`config.mk`:
```
export PLATFORM = ihp-sg13g2
export DESIGN_NAME = desc_queue_arb_ctrl
export DESIGN_NICKNAME = d
export VERILOG_FILES = /design/src/rtl/desc_queue_pkg.sv /design/src/rtl/dual_port_asyncout_ram.sv /design/src/rtl/desc_queue_arb_ctrl.sv
export SDC_FILE = /design/constraint.sdc
export NUM_CORES = 1
export LEC_CHECK = 0
export ABC_AREA = 1
export ABC_CLOCK_PERIOD_IN_PS = 1200
export BUFFER_PORTS_ARGS = -buffer_cell sg13g2_buf_1
export CELL_PAD_IN_SITES_DETAIL_PLACEMENT = 1
export CELL_PAD_IN_SITES_GLOBAL_PLACEMENT = 1
export CORE_ASPECT_RATIO = 1.4
export CORE_MARGIN = 17
export CORE_UTILIZATION = 30
export DETAILED_ROUTE_END_ITERATION = 10
export PLACE_DENSITY = 0.53
export SETUP_SLACK_MARGIN = 0.1
export SLEW_MARGIN = 10
export SYNTH_ARGS = -nofsm -noshare
export SYNTH_HDL_FRONTEND = slang
export SYNTH_SLANG_ARGS = --single-unit
```
`constraint.sdc`:
```
create_clock -name clk -period 1.2 [get_ports clk]
set_input_delay 0.12 -clock clk [delete_from_list [all_inputs] [get_ports clk]]
set_output_delay 0.12 -clock clk [all_outputs]
set_load 0.02 [all_outputs]
```
`src/rtl/desc_queue_pkg.sv`:
```
// Shared defaults for the descriptor queue controller and its storage.
// Producer indices are used directly as the round-robin state value.
package desc_queue_pkg;
  localparam int DESC_W   = 11;
  localparam int QUEUE_AW = 2;
  localparam bit P0       = 1'b0;
  localparam bit P1       = 1'b1;
endpackage

```
`src/rtl/dual_port_asyncout_ram.sv`:
```
// Simple-dual-port distributed RAM: registered write, asynchronous read.
// No reset on contents; the controller's occupancy decides what is valid.
module dual_port_asyncout_ram
  import desc_queue_pkg::*;
#(
  parameter int D_WIDTH = DESC_W,
  parameter int A_WIDTH = QUEUE_AW
) (
  input  logic               clk,
  input  logic               we,
  input  logic [A_WIDTH-1:0] write_addr,
  input  logic [D_WIDTH-1:0] data,
  input  logic [A_WIDTH-1:0] read_addr,
  output logic [D_WIDTH-1:0] q
);

  logic [D_WIDTH-1:0] mem [2**A_WIDTH];

  always_ff @(posedge clk) begin
    if (we) mem[write_addr] <= data;
  end

  assign q = mem[read_addr];

endmodule

```
`src/rtl/desc_queue_arb_ctrl.sv`:
```
// Two-producer, one-consumer descriptor queue with round-robin write arbitration.
// First-word-fall-through head; full/empty come from the level counter only.
module desc_queue_arb_ctrl
  import desc_queue_pkg::*;
#(
  parameter int D_WIDTH = DESC_W,
  parameter int A_WIDTH = QUEUE_AW
) (
  input  logic               clk,
  input  logic               rst,
  input  logic               flush,
  input  logic               p0_valid,
  input  logic [D_WIDTH-1:0] p0_data,
  output logic               p0_ready,
  input  logic               p1_valid,
  input  logic [D_WIDTH-1:0] p1_data,
  output logic               p1_ready,
  output logic               c_valid,
  output logic [D_WIDTH-1:0] c_data,
  input  logic               c_ready,
  output logic [A_WIDTH:0]   level,
  output logic               full
);

  localparam logic [A_WIDTH:0] LVL_FULL = {1'b1, {A_WIDTH{1'b0}}};

  logic [A_WIDTH-1:0] wr_ptr;
  logic [A_WIDTH-1:0] rd_ptr;
  logic [A_WIDTH:0]   level_q;
  logic               rr_last;

  logic               gnt_vld;
  logic               gnt_idx;
  logic               can_push;
  logic               push;
  logic               pop;
  logic [D_WIDTH-1:0] push_data;

  assign full    = (level_q == LVL_FULL);
  assign c_valid = (level_q != '0);
  assign level   = level_q;

  // Round-robin: on a tie the producer that did not push last wins.
  always_comb begin
    gnt_vld = p0_valid | p1_valid;
    gnt_idx = P0;
    if (p0_valid && p1_valid) gnt_idx = (rr_last == P0) ? P1 : P0;
    else if (p1_valid)        gnt_idx = P1;
  end

  assign can_push  = gnt_vld & ~full & ~rst & ~flush;
  assign p0_ready  = can_push & (gnt_idx == P0);
  assign p1_ready  = can_push & (gnt_idx == P1);
  assign push      = (p0_valid & p0_ready) | (p1_valid & p1_ready);
  assign pop       = c_valid & c_ready & ~flush;
  assign push_data = (gnt_idx == P1) ? p1_data : p0_data;

  always_ff @(posedge clk) begin
    if (rst) begin
      wr_ptr  <= '0;
      rd_ptr  <= '0;
      level_q <= '0;
      rr_last <= P1;
    end else if (flush) begin
      wr_ptr  <= '0;
      rd_ptr  <= '0;
      level_q <= '0;
    end else begin
      if (push) begin
        wr_ptr  <= wr_ptr + A_WIDTH'(1);
        rr_last <= gnt_idx;
      end
      if (pop) rd_ptr <= rd_ptr + A_WIDTH'(1);
      case ({push, pop})
        2'b10:   level_q <= level_q + (A_WIDTH+1)'(1);
        2'b01:   level_q <= level_q - (A_WIDTH+1)'(1);
        default: level_q <= level_q;
      endcase
    end
  end

  dual_port_asyncout_ram #(
    .D_WIDTH (D_WIDTH),
    .A_WIDTH (A_WIDTH)
  ) u_ram (
    .clk        (clk),
    .we         (push),
    .write_addr (wr_ptr),
    .data       (push_data),
    .read_addr  (rd_ptr),
    .q          (c_data)
  );

endmodule

```
# Word level (Yosys, flattened, before mapping)
# Memories as Yosys holds them, arrays and structs flattened. A register that Yosys moved wholly into a read port is not among the register bits.
# Cells that the tools add are included.
# classes
n_addsub,4
multipliers,0
div_mod_pow,0
order_cmp,0
n_eq_ne,3
shifts,0
mux,9
bitwise,15
reduce_logical,5
# op_table
cell,count
$mux 11,1
$and 1x1->1,9
$pmux 3 s2,1
$mux 1,5
$add 2x1->2 const B,2
$mux 2,2
$not 1->1,4
$add 3x1->3 const B,1
$eq 3x3->1 const B,1
$reduce_bool 3->1,1
$sub 3x1->3 const B,1
$eq 2x1->1 const B,1
$eq 2x2->1 const B,1
$or 1x1->1,2
$reduce_and 2->1,1
$reduce_bool 2->1,1
$reduce_or 2->1,1
$logic_and 1x1->1,1
# word_totals
register_bits,8
latchBits,0
mem_bits_rw,44
rom_bits,0
input_bits,28
mem_count,1
# memory_table
name,depth,width,read_ports,rd_clocked_by_memory_dff,wr,line_no,source
u_ram.mem,4,11,1,1,1,dual_port_asyncout_ram.sv:17,logic [D_WIDTH-1:0] mem [2**A_WIDTH];

# Longest topological paths before layout
# Gate-level depths: netlist of the first run.
# depth
ltp_word,10
ltp_mapped,10
depth_no_buf,9

# By module
# From an unflattened synthesis of the first run, not the netlist that was laid out.
# unflattened
hier_cells,380
area_unflattened_um2,5419.6
# modules_own_cells
module,instances,cells_each,area_each_um2,seq_area_each_um2
dual_port_asyncout_ram,1,306,4361.8,2155.5
desc_queue_arb_ctrl,1,74,1057.8,391.9

# Worst setup path before layout of the first run
# OpenSTA, ideal clock, no wires.
# synth_path
path_kind,flip-flop to flip-flop
from,reg level_q[0] (netlist: level[0])
to,mem u_ram.mem[3][0] (netlist bit)
setup_ns,0.122
arrival_ns,0.969
setup_slack_ns,0.109
stages_incl_launch_ff,8
period_less_slack_ns,1.091
cell_sequence,dfrbpq_1 -> nor2_1 -> a21oi_2 -> nand2_2 -> buf_8 -> nor3_2 -> buf_8 -> mux2_1
# synth_via
elab_chain_len,10
elab_cells_between_ends,12
classes_between,1 x eq/ne; 2 x mux; 9 x bitwise
# synth_lines
element,line_no,source
from (decl),desc_queue_arb_ctrl.sv:29,logic [A_WIDTH:0] level_q;
from (signal assigned),desc_queue_arb_ctrl.sv:75,2'b10: level_q <= level_q + (A_WIDTH+1)'(1);
from (signal assigned),desc_queue_arb_ctrl.sv:76,2'b01: level_q <= level_q - (A_WIDTH+1)'(1);
from (signal assigned),desc_queue_arb_ctrl.sv:77,default: level_q <= level_q;
$eq 3x3->1 (*),desc_queue_arb_ctrl.sv:39,assign full = (level_q == LVL_FULL);
$not 1->1 (*),desc_queue_arb_ctrl.sv:51,assign can_push = gnt_vld & ~full & ~rst & ~flush;
$and 1x1->1 (*) (3 in a row),desc_queue_arb_ctrl.sv:51,
"$and 1x1->1, on equally long branches","desc_queue_arb_ctrl.sv:52, desc_queue_arb_ctrl.sv:53",
$and 1x1->1,desc_queue_arb_ctrl.sv:54,assign push = (p0_valid & p0_ready) | (p1_valid & p1_ready);
$or 1x1->1 (*),desc_queue_arb_ctrl.sv:54,
$mux 1 (*),dual_port_asyncout_ram.sv:20,if (we) mem[write_addr] <= data;
$mux 1 (implied by the code) (*),dual_port_asyncout_ram.sv:20,
to (decl),dual_port_asyncout_ram.sv:17,
# Mark *: on every way between the ends. The rest lies on a longest branch, timed or not.

# Worst setup path in the final report of the first run
# layout_path
from,reg level_q[1] (netlist: level[1])
to,mem u_ram.mem[0][3] (netlist bit)
# The elaborated chain is that of the path after synthesis.

==> flow_summary.toml, run 1 <==
[synthesis]
yosys_warnings = 1
ys_seq_area_share_pct = 55.0
synth_cell_type_count = 24
synth_compound_area_share_pct = 8.44
synth_seq_cells = 54
synth_ff_type = "dfrbpq_1"
ys_top_cells_by_area = "dfrbpq_1 (55%), mux2_1 (20%), nand2_1 (5.3%)"
synthTopCellsByCount = "dfrbpq_1 (54), mux2_1 (54), nand2_1 (35)"
synth_area_leader_cell = "dfrbpq_1"
syn-cell-area_mm2 = 0.00481
synth_xor_area_share_pct = 0.302
synth_comb_area_leader = "multiplexers"
postSynthAreaPerCell_um2 = 20.4
synth_mux_area_share_pct = 20.8
syn_inst = 236
yosysTopAreaCellShare_pct = 55.0
synth-simple-area-share_pct = 10.4

[worst_setup_path]
path_cells = "nor2_2 -> a21oi_2 -> nand2_2 -> buf_1 -> nor3_2 -> buf_2 -> mux2_1"
path_max_fanout = 6
cp-end-kind = "flop"
crit_type = "reg2reg"
critPathBufInv = 2
slowest_delay_ps = 200
cp_slowest_cell = "dfrbpq_2"
cp.required_ps = 1260
cp-start-kind = "flop"
arrival_ps = 1210
path_delay_family = "simple AND/OR/NAND/NOR gates"

[clocking]
h-tree-depth = 3
hold_buffers = 0
cts_tree = "done"
clock_latency_ps = 180
cts_buffer_depth = 2
clock_tree.root_cell = "buf_8"
numClockSinks = 54
clk_pin_slew_ps = 30
cts_buffers = 9

[timing]
hold_viol_final = 0
slew_violations = 0
holdWs_ps = 151
setup_slack_ps = 52.6
relSlewSlack_pct = 92.8
tightestPinTransition_ps = 181
drv_fanout = 0
setup-violations-final = 0
fin_setup_tns_ps = 0
fin_crit_ps = 1150
fmax_ghz = 0.872
finalCritPeriodShare_pct = 95.6
skew_ps = 3.80
rsz0062_at_grt = "true"

[place]
port-buffer-count = 45
place.gp.congestion = 0.525
dpl_worst_slack_ps = -14.7
hpwl_um = 7440
place_area_mm2 = 0.00558

[die]
fp.dieW_um = 141
coreArea_mm2 = 0.0157
die_area_mm2 = 0.0259
num_rows = 39
start_util_pct = 30.6
io_pins = 46
fp.dieH_um = 184
num_tap_cells = 0

[worst_hold_path]
hp-class = "in2reg"

[cells_and_area]
finish.net_count = 401
area_growth_pct = 28.3
final_area_mm2 = 0.00617
diodes = 0
drive_above_1_share_pct = 16.4

[detailed_routing]
vias = 1939
avgViaCountPerCell = 5.20
dr.pass1.iters = 4
drc_errors = 0
ant_nets = 0
drtIter0Drc = 109
wl_per_cell_um = 26.0
wirelength_um = 9700

[run_status]
outcome = "finished, final reports clean"

[pwr]
p_leak_nw = 595
vdd_ir_drop_max_mv = 4.79
power_density_mw_per_mm2 = 685

[grt]
grt_pass1_wl_um = 14700
grt_remaining_overflow = 0
grt_start_max_net_pins = 9
grt_usage_pct = 5.29
grt_pass1_vias = 2150
antenna_found_initial = 0

[job]
maxCapViolCount = 0
[layout make-up]
cell class                 instances  area, um^2
sequential                        54        2650
inverter                          10        67.1
timing repair buffer              86         884
clock inverter                     2        10.9
tie                               54         392
multi-input combinational        158        1960
clock buffer                       9         212
fill                            1114        9540
[tightest hold or removal path: cells and delay by family]
| family | cells | cell delay, ps |
|---|---|---|
| buf+inv | 1 | 70 |
| compound gates | 1 | 40 |
| simple gates | 1 | 40 |
[cells by family after synthesis]
kind of cell	count (synthesis)
simple gates	60
mux	55
flops	54
compound gates	42
buf+inv	23
xor+xnor	1
other cells	1
[cells in the final DEF, fill, tap and decap left out, drive strengths merged]
master	netlist	final
buf	13	95
mux2	55	55
tiehi	1	54
dfrbpq	54	54
nand2	36	36
a21oi	28	28
inv	10	12
a22oi	11	11
nor2	8	8
nor3	7	7
nand2b	3	3
nand3	3	3
o21ai	3	3
nor2b	2	2
and2	1	1
xnor2	1	1
[where the power goes]
part | switching (mW) | internal [mW] | total [mW]
logic | 0.229 | 0.234 | 0.463
clock network | 0.448 | 0.557 | 1.01
registers | 0.0671 | 2.70 | 2.76
total | 0.744 | 3.49 | 4.23
[path summary, 6_finish.rpt]
kind | start | to | slack [ps] | cells past startpoint
worst max-delay path | level[1] | u_ram.mem[0][3] | 50 | 7
worst max register to register | level[1] | u_ram.mem[0][3] | 50 | 7
worst min-delay path | rst | rr_last | 150 | 3
worst min register to register | u_ram.mem[1][9] | u_ram.mem[1][9] | 320 | 1
[per-layer routing]
layer   vias up  global-route usage (%)  wire length, um
Metal5        -                       0                0
Metal4        0                       0               31
Metal2      846                    13.8             5650
Metal1     1087                       -                -
Metal3        6                    8.00             4020
[flip-flops by register name, summed over array words and instances (netlist names), named ones only]
name / flops
level: 3
rd_ptr: 2
u_ram.mem: 44
wr_ptr: 2
rr_last: 1
[metrics by stage]
| step | util (%) | instances | power, mW |
|---|---|---|---|
| floorplan | - | 289 | 3.08 |
| global placement | 35.5 | 348 | 3.22 |
| detailed placement | 35.5 | 348 | 3.23 |
| CTS | 37.9 | 362 | 4.26 |
| global route | 39.3 | 373 | 4.40 |
| finish | 39.3 | 373 | 4.23 |
[repair_timing]
item,CTS,global route
hold endpoints to repair,0,0
pin swaps,2,8
gates resized for setup,26,26
setup endpoints to repair,51,61
setup buffers,3,11
Note: power is estimated with default switching activity, not from simulation.
==> run 2, diff against run 1 <==
==> constraint.sdc (replaced) <==
create_clock -name clk -period 1.2 [get_ports clk]
set_input_delay 0.12 -clock clk [delete_from_list [all_inputs] [get_ports clk]]
set_output_delay 0.12 -clock clk [all_outputs]
set_load 0.05 [all_outputs]
==> flow_summary.toml, run 2 (same netlist as run 1, synthesis figures left out) <==
[die]
num_tap_cells = 0
die_area_mm2 = 0.0259
num_rows = 39
start_util_pct = 30.6
coreArea_mm2 = 0.0157
fp.dieH_um = 184
io_pins = 46
fp.dieW_um = 141

[detailed_routing]
avgViaCountPerCell = 5.24
drtIter0Drc = 54
wl_per_cell_um = 26.2
drc_errors = 0
top_layer = "Metal4"
wl_metal2_um = 5370
ant_nets = 0
dr.pass1.iters = 4
wirelength_um = 9530
wl_metal4_um = 6
wl_metal3_um = 4160
vias = 1908

[pwr]
seq_power_share_pct = 61.1
p_int_mw = 3.65
power.switching_mw = 0.866
p_leak_nw = 599
sw_frac_of_total_pct = 19.2
pwr-share-clk_pct = 23.5
vdd_ir_drop_max_mv = 8.13
combPwrFrac_pct = 15.4
power_density_mw_per_mm2 = 726

[worst_setup_path]
slowest_delay_ps = 200
cp-start-kind = "flop"
reg2reg_depth = 7
critPathBufInv = 2
crit_type = "reg2reg"
path_cells = "nor2_2 -> a21oi_2 -> nand2_2 -> buf_4 -> nor3_2 -> buf_8 -> mux2_1"
cp-end-kind = "flop"
path_max_fanout = 6
cp.depth = 7
cp.required_ps = 1260
arrival_ps = 1180
path_delay_family = "simple AND/OR/NAND/NOR gates"
cp_slowest_cell = "dfrbpq_2"

[cells_and_area]
layout_common_cells = "mux2_1 (54), tiehi (54), dfrbpq_1 (49)"
largest_reg_flops = 44
final-instance-count-excl-fill = 364
finish.net_count = 387
area_growth_pct = 29.3
diodes = 0
final_area_mm2 = 0.00622
top_register = "u_ram.mem"
drive_above_1_share_pct = 17.3

[place]
place_area_mm2 = 0.00575
place.gp.congestion = 0.517
dpl_worst_slack_ps = 40.7
hpwl_um = 7340
port-buffer-count = 45
place_inst = 344

[timing]
finalCritPeriodShare_pct = 93.4
tightestPinTransition_ps = 229
fmax_ghz = 0.892
setup-violations-final = 0
hold_viol_final = 0
fin_crit_ps = 1120
drv_fanout = 0
setup_slack_ps = 79.5
skew_ps = 5.04
slew_violations = 0
rsz0062_at_grt = "true"
relSlewSlack_pct = 90.9
fin_setup_tns_ps = 0

[grt]
grt_remaining_overflow = 0
grt_start_max_net_pins = 9
antenna_found_initial = 0
grt_pass1_vias = 2156
grt_usage_pct = 5.32
grt_pass1_wl_um = 14800

[run_status]
outcome = "finished, final reports clean"

[clocking]
cts_buffer_depth = 2
h-tree-depth = 3
cts_buffers = 9
clock_latency_ps = 180
clk_pin_slew_ps = 30
numClockSinks = 54
cts_tree = "done"
hold_buffers = 0
clock_tree.root_cell = "buf_8"

[job]
maxCapViolCount = 0

[worst_hold_path]
hold_path_depth = 3
hp-class = "in2reg"
run 2: cell types whose count changed in the layout (fill, tap and decap cells not counted):
| cell | before | now |
|---|---|---|
| buf_1 | 56 | 45 |
| buf_2 | 14 | 6 |
| buf_4 | 3 | 6 |
| buf_8 | 22 | 29 |
| dfrbpq_1 | 51 | 49 |
| dfrbpq_2 | 3 | 5 |
| nand2_1 | 32 | 33 |
| nand2_2 | 4 | 3 |
| nor3_1 | 2 | 3 |
| nor3_2 | 5 | 4 |
run 2: final cells by class:
cell class	instances	area, um^2
fillers	1085	9490
inverters	10	67.1
multi-input cells	158	1950
clock buffers	14	249
flip-flops and latches	54	2650
repair buffers	72	904
tie cells	54	392
clock inverters	2	10.9
run 2: metal layers:
layer | up-vias | global-route usage (%)
Metal1 | 1064 | -
Metal2 | 842 | 13.3
Metal3 | 2 | 8.47
Metal4 | 0 | 0
Metal5 | - | 0
run 2: worst register-to-register path: cells and delay by family, from the launching register on:
family,cells,stage delay [ps]
flops,1,200
compound gates,1,100
mux,1,160
simple gates,3,320
buf+inv,2,240
run 2: path summary, 6_finish.rpt:
| path | start | endpoint | slack (ps) |
|---|---|---|---|
| hold / removal | rst | rr_last | 150 |
| hold reg to reg | u_ram.mem[2][3] | u_ram.mem[2][3] | 320 |
| setup / recovery | level[1] | u_ram.mem[1][6] | 80 |
| setup reg to reg | level[1] | u_ram.mem[1][6] | 80 |
run 2: through the flow:
stage          power [mW]  utilization [%]  hold slack, ps
5_1_grt              4.69             39.6             143
6_report             4.52             39.6             153
3_5_place_dp         3.48             36.6             310
3_3_place_gp         3.47             36.6             309
2_1_floorplan        3.18                -             227
4_1_cts              4.56             38.7             136
run 2: repair_timing:
item | CTS | global route
hold endpoints to repair | 0 | 0
pin swaps | 1 | 6
setup buffers | 1 | 3
resized for setup | 16 | 22
setup endpoints to repair | 17 | 56
cloned | 0 | 0
run 2: power groups by stage:
stage,logic (mW),clock network [mW],registers (mW)
finish,0.694,1.06,2.76
global route,0.746,1.17,2.78
CTS,0.696,1.10,2.76
detailed placement,0.687,0,2.79
global placement,0.682,0,2.79
floorplan,0.412,0,2.77
==> run 3, diff against run 2 <==
--- a/config.mk
+++ b/config.mk
@@ -13,6 +13,7 @@
 export CORE_ASPECT_RATIO = 1.4
 export CORE_MARGIN = 17
 export CORE_UTILIZATION = 30
+export CTS_BUF_LIST = sg13g2_buf_2
 export DETAILED_ROUTE_END_ITERATION = 10
 export PLACE_DENSITY = 0.53
 export SETUP_SLACK_MARGIN = 0.1
==> flow_summary.toml, run 3 (same netlist as run 1, synthesis figures left out) <==
[worst_hold_path]
hp-class = "in2reg"

[worst_setup_path]
slowest_delay_ps = 270
cp_slowest_cell = "dfrbpq_2"
cp.required_ps = 1080
cp-end-kind = "primary output"
arrival_ps = 1010
path_max_fanout = 6
path_cells = "buf_4 -> a21oi_1 -> a22oi_1 -> buf_8"
crit_type = "reg2out"
cp-start-kind = "flop"
reg2reg_slack_ps = 80

[die]
num_tap_cells = 0
coreArea_mm2 = 0.0157
io_pins = 46
start_util_pct = 30.6
fp.dieH_um = 184
fp.dieW_um = 141
num_rows = 39
die_area_mm2 = 0.0259

[detailed_routing]
dr.pass1.iters = 4
vias = 1974
drtIter0Drc = 45
ant_nets = 0
drc_errors = 0
wirelength_um = 9800
avgViaCountPerCell = 5.18
wl_per_cell_um = 25.7

[clocking]
cts_tree = "done"
cts_buffers = 9
cts_buffer_depth = 2
numClockSinks = 54
clock_latency_ps = 290
h-tree-depth = 3
clk_pin_slew_ps = 90
clock_tree.root_cell = "buf_2"

[cells_and_area]
layout_common_cells = "tiehi (54), mux2_1 (52), buf_1 (51)"
largest_reg_flops = 44
drive_above_1_share_pct = 27.3
finish.net_count = 404
mostFrequentLayoutCell = "tiehi"
top_register = "u_ram.mem"
final_area_mm2 = 0.00648
area_growth_pct = 34.6
diodes = 0

[grt]
grt_pass1_vias = 2201
antenna_found_initial = 0
grt_start_max_net_pins = 9
grt_usage_pct = 5.34
grt_remaining_overflow = 0
grt_pass1_wl_um = 15000

[place]
hpwl_um = 7340
place.gp.congestion = 0.517
port-buffer-count = 45
place_area_mm2 = 0.00575

[pwr]
power.switching_mw = 0.825
seq_power_share_pct = 66.7
vdd_ir_drop_max_mv = 2.43
power_density_mw_per_mm2 = 634
p_leak_nw = 585
p_int_mw = 3.28
pwr-share-clk_pct = 15.5
sw_frac_of_total_pct = 20.1
combPwrFrac_pct = 17.9
p_total_mw = 4.10

[timing]
fmax_ghz = 0.885
slew_violations = 0
relSlewSlack_pct = 90.9
fin_crit_ps = 1130
drv_fanout = 0
rsz0062_at_grt = "true"
fin_setup_tns_ps = 0
hold_viol_final = 0
finalCritPeriodShare_pct = 94.1
setup-violations-final = 0
skew_ps = 13.6
tightestPinTransition_ps = 229

[job]
maxCapViolCount = 0

[run_status]
outcome = "finished, final reports clean"
## run 3: area by class of cell
cell class | count | area, um^2
multi-input cells | 158 | 2040
clock inverters | 2 | 10.9
flip-flops and latches | 54 | 2660
tie cells | 54 | 392
fillers | 1076 | 9230
repair buffers | 89 | 1180
clock buffers | 14 | 127
inverters | 10 | 70.8
## run 3: stage by stage
step,hold WS [ps],worst slack (ps),instances,utilization [%]
after floorplan,227,102,289,-
after global placement,309,74.3,344,36.6
after detailed placement,310,40.7,344,36.6
after CTS,34.7,36.9,366,39.1
after global routing,18.4,-43.0,381,41.2
final,46.6,70.6,381,41.2
## run 3: final timing paths
kind,from,endpoint,cells after the start
setup / recovery,flop,c_data[10],4
hold reg to reg,u_ram.mem[1][2],u_ram.mem[1][2],1
setup reg to reg,level[1],u_ram.mem[3][1],8
hold / removal,rst,rr_last,3
## run 3: layer usage
layer | GRT usage, % | routed length, um
Metal2 | 13.5 | 5640
Metal3 | 8.37 | 4130
Metal4 | 0 | 32
Metal5 | 0 | 0
## run 3: timing repair
action | in CTS | in global routing
pin swaps | 12 | 24
endpoints found under the setup margin | 26 | 60
setup buffers | 6 | 15
hold buffers | 0 | 0
resized for setup | 44 | 46
## run 3: power groups by stage
stage,Combinational (mW),Sequential [mW],Clock (mW)
after floorplan,0.412,2.77,0
after global placement,0.682,2.79,0
after detailed placement,0.687,2.79,0
after CTS,0.712,2.73,0.668
after global routing,0.785,2.75,0.731
final,0.734,2.74,0.634
## run 3: worst max-delay path, delay by kind of cell, from the launching register on
family	cells	cell delay [ps]
AO/OA/AOI/OAI	2	210
flip-flops	1	270
buffers and inverters	2	270
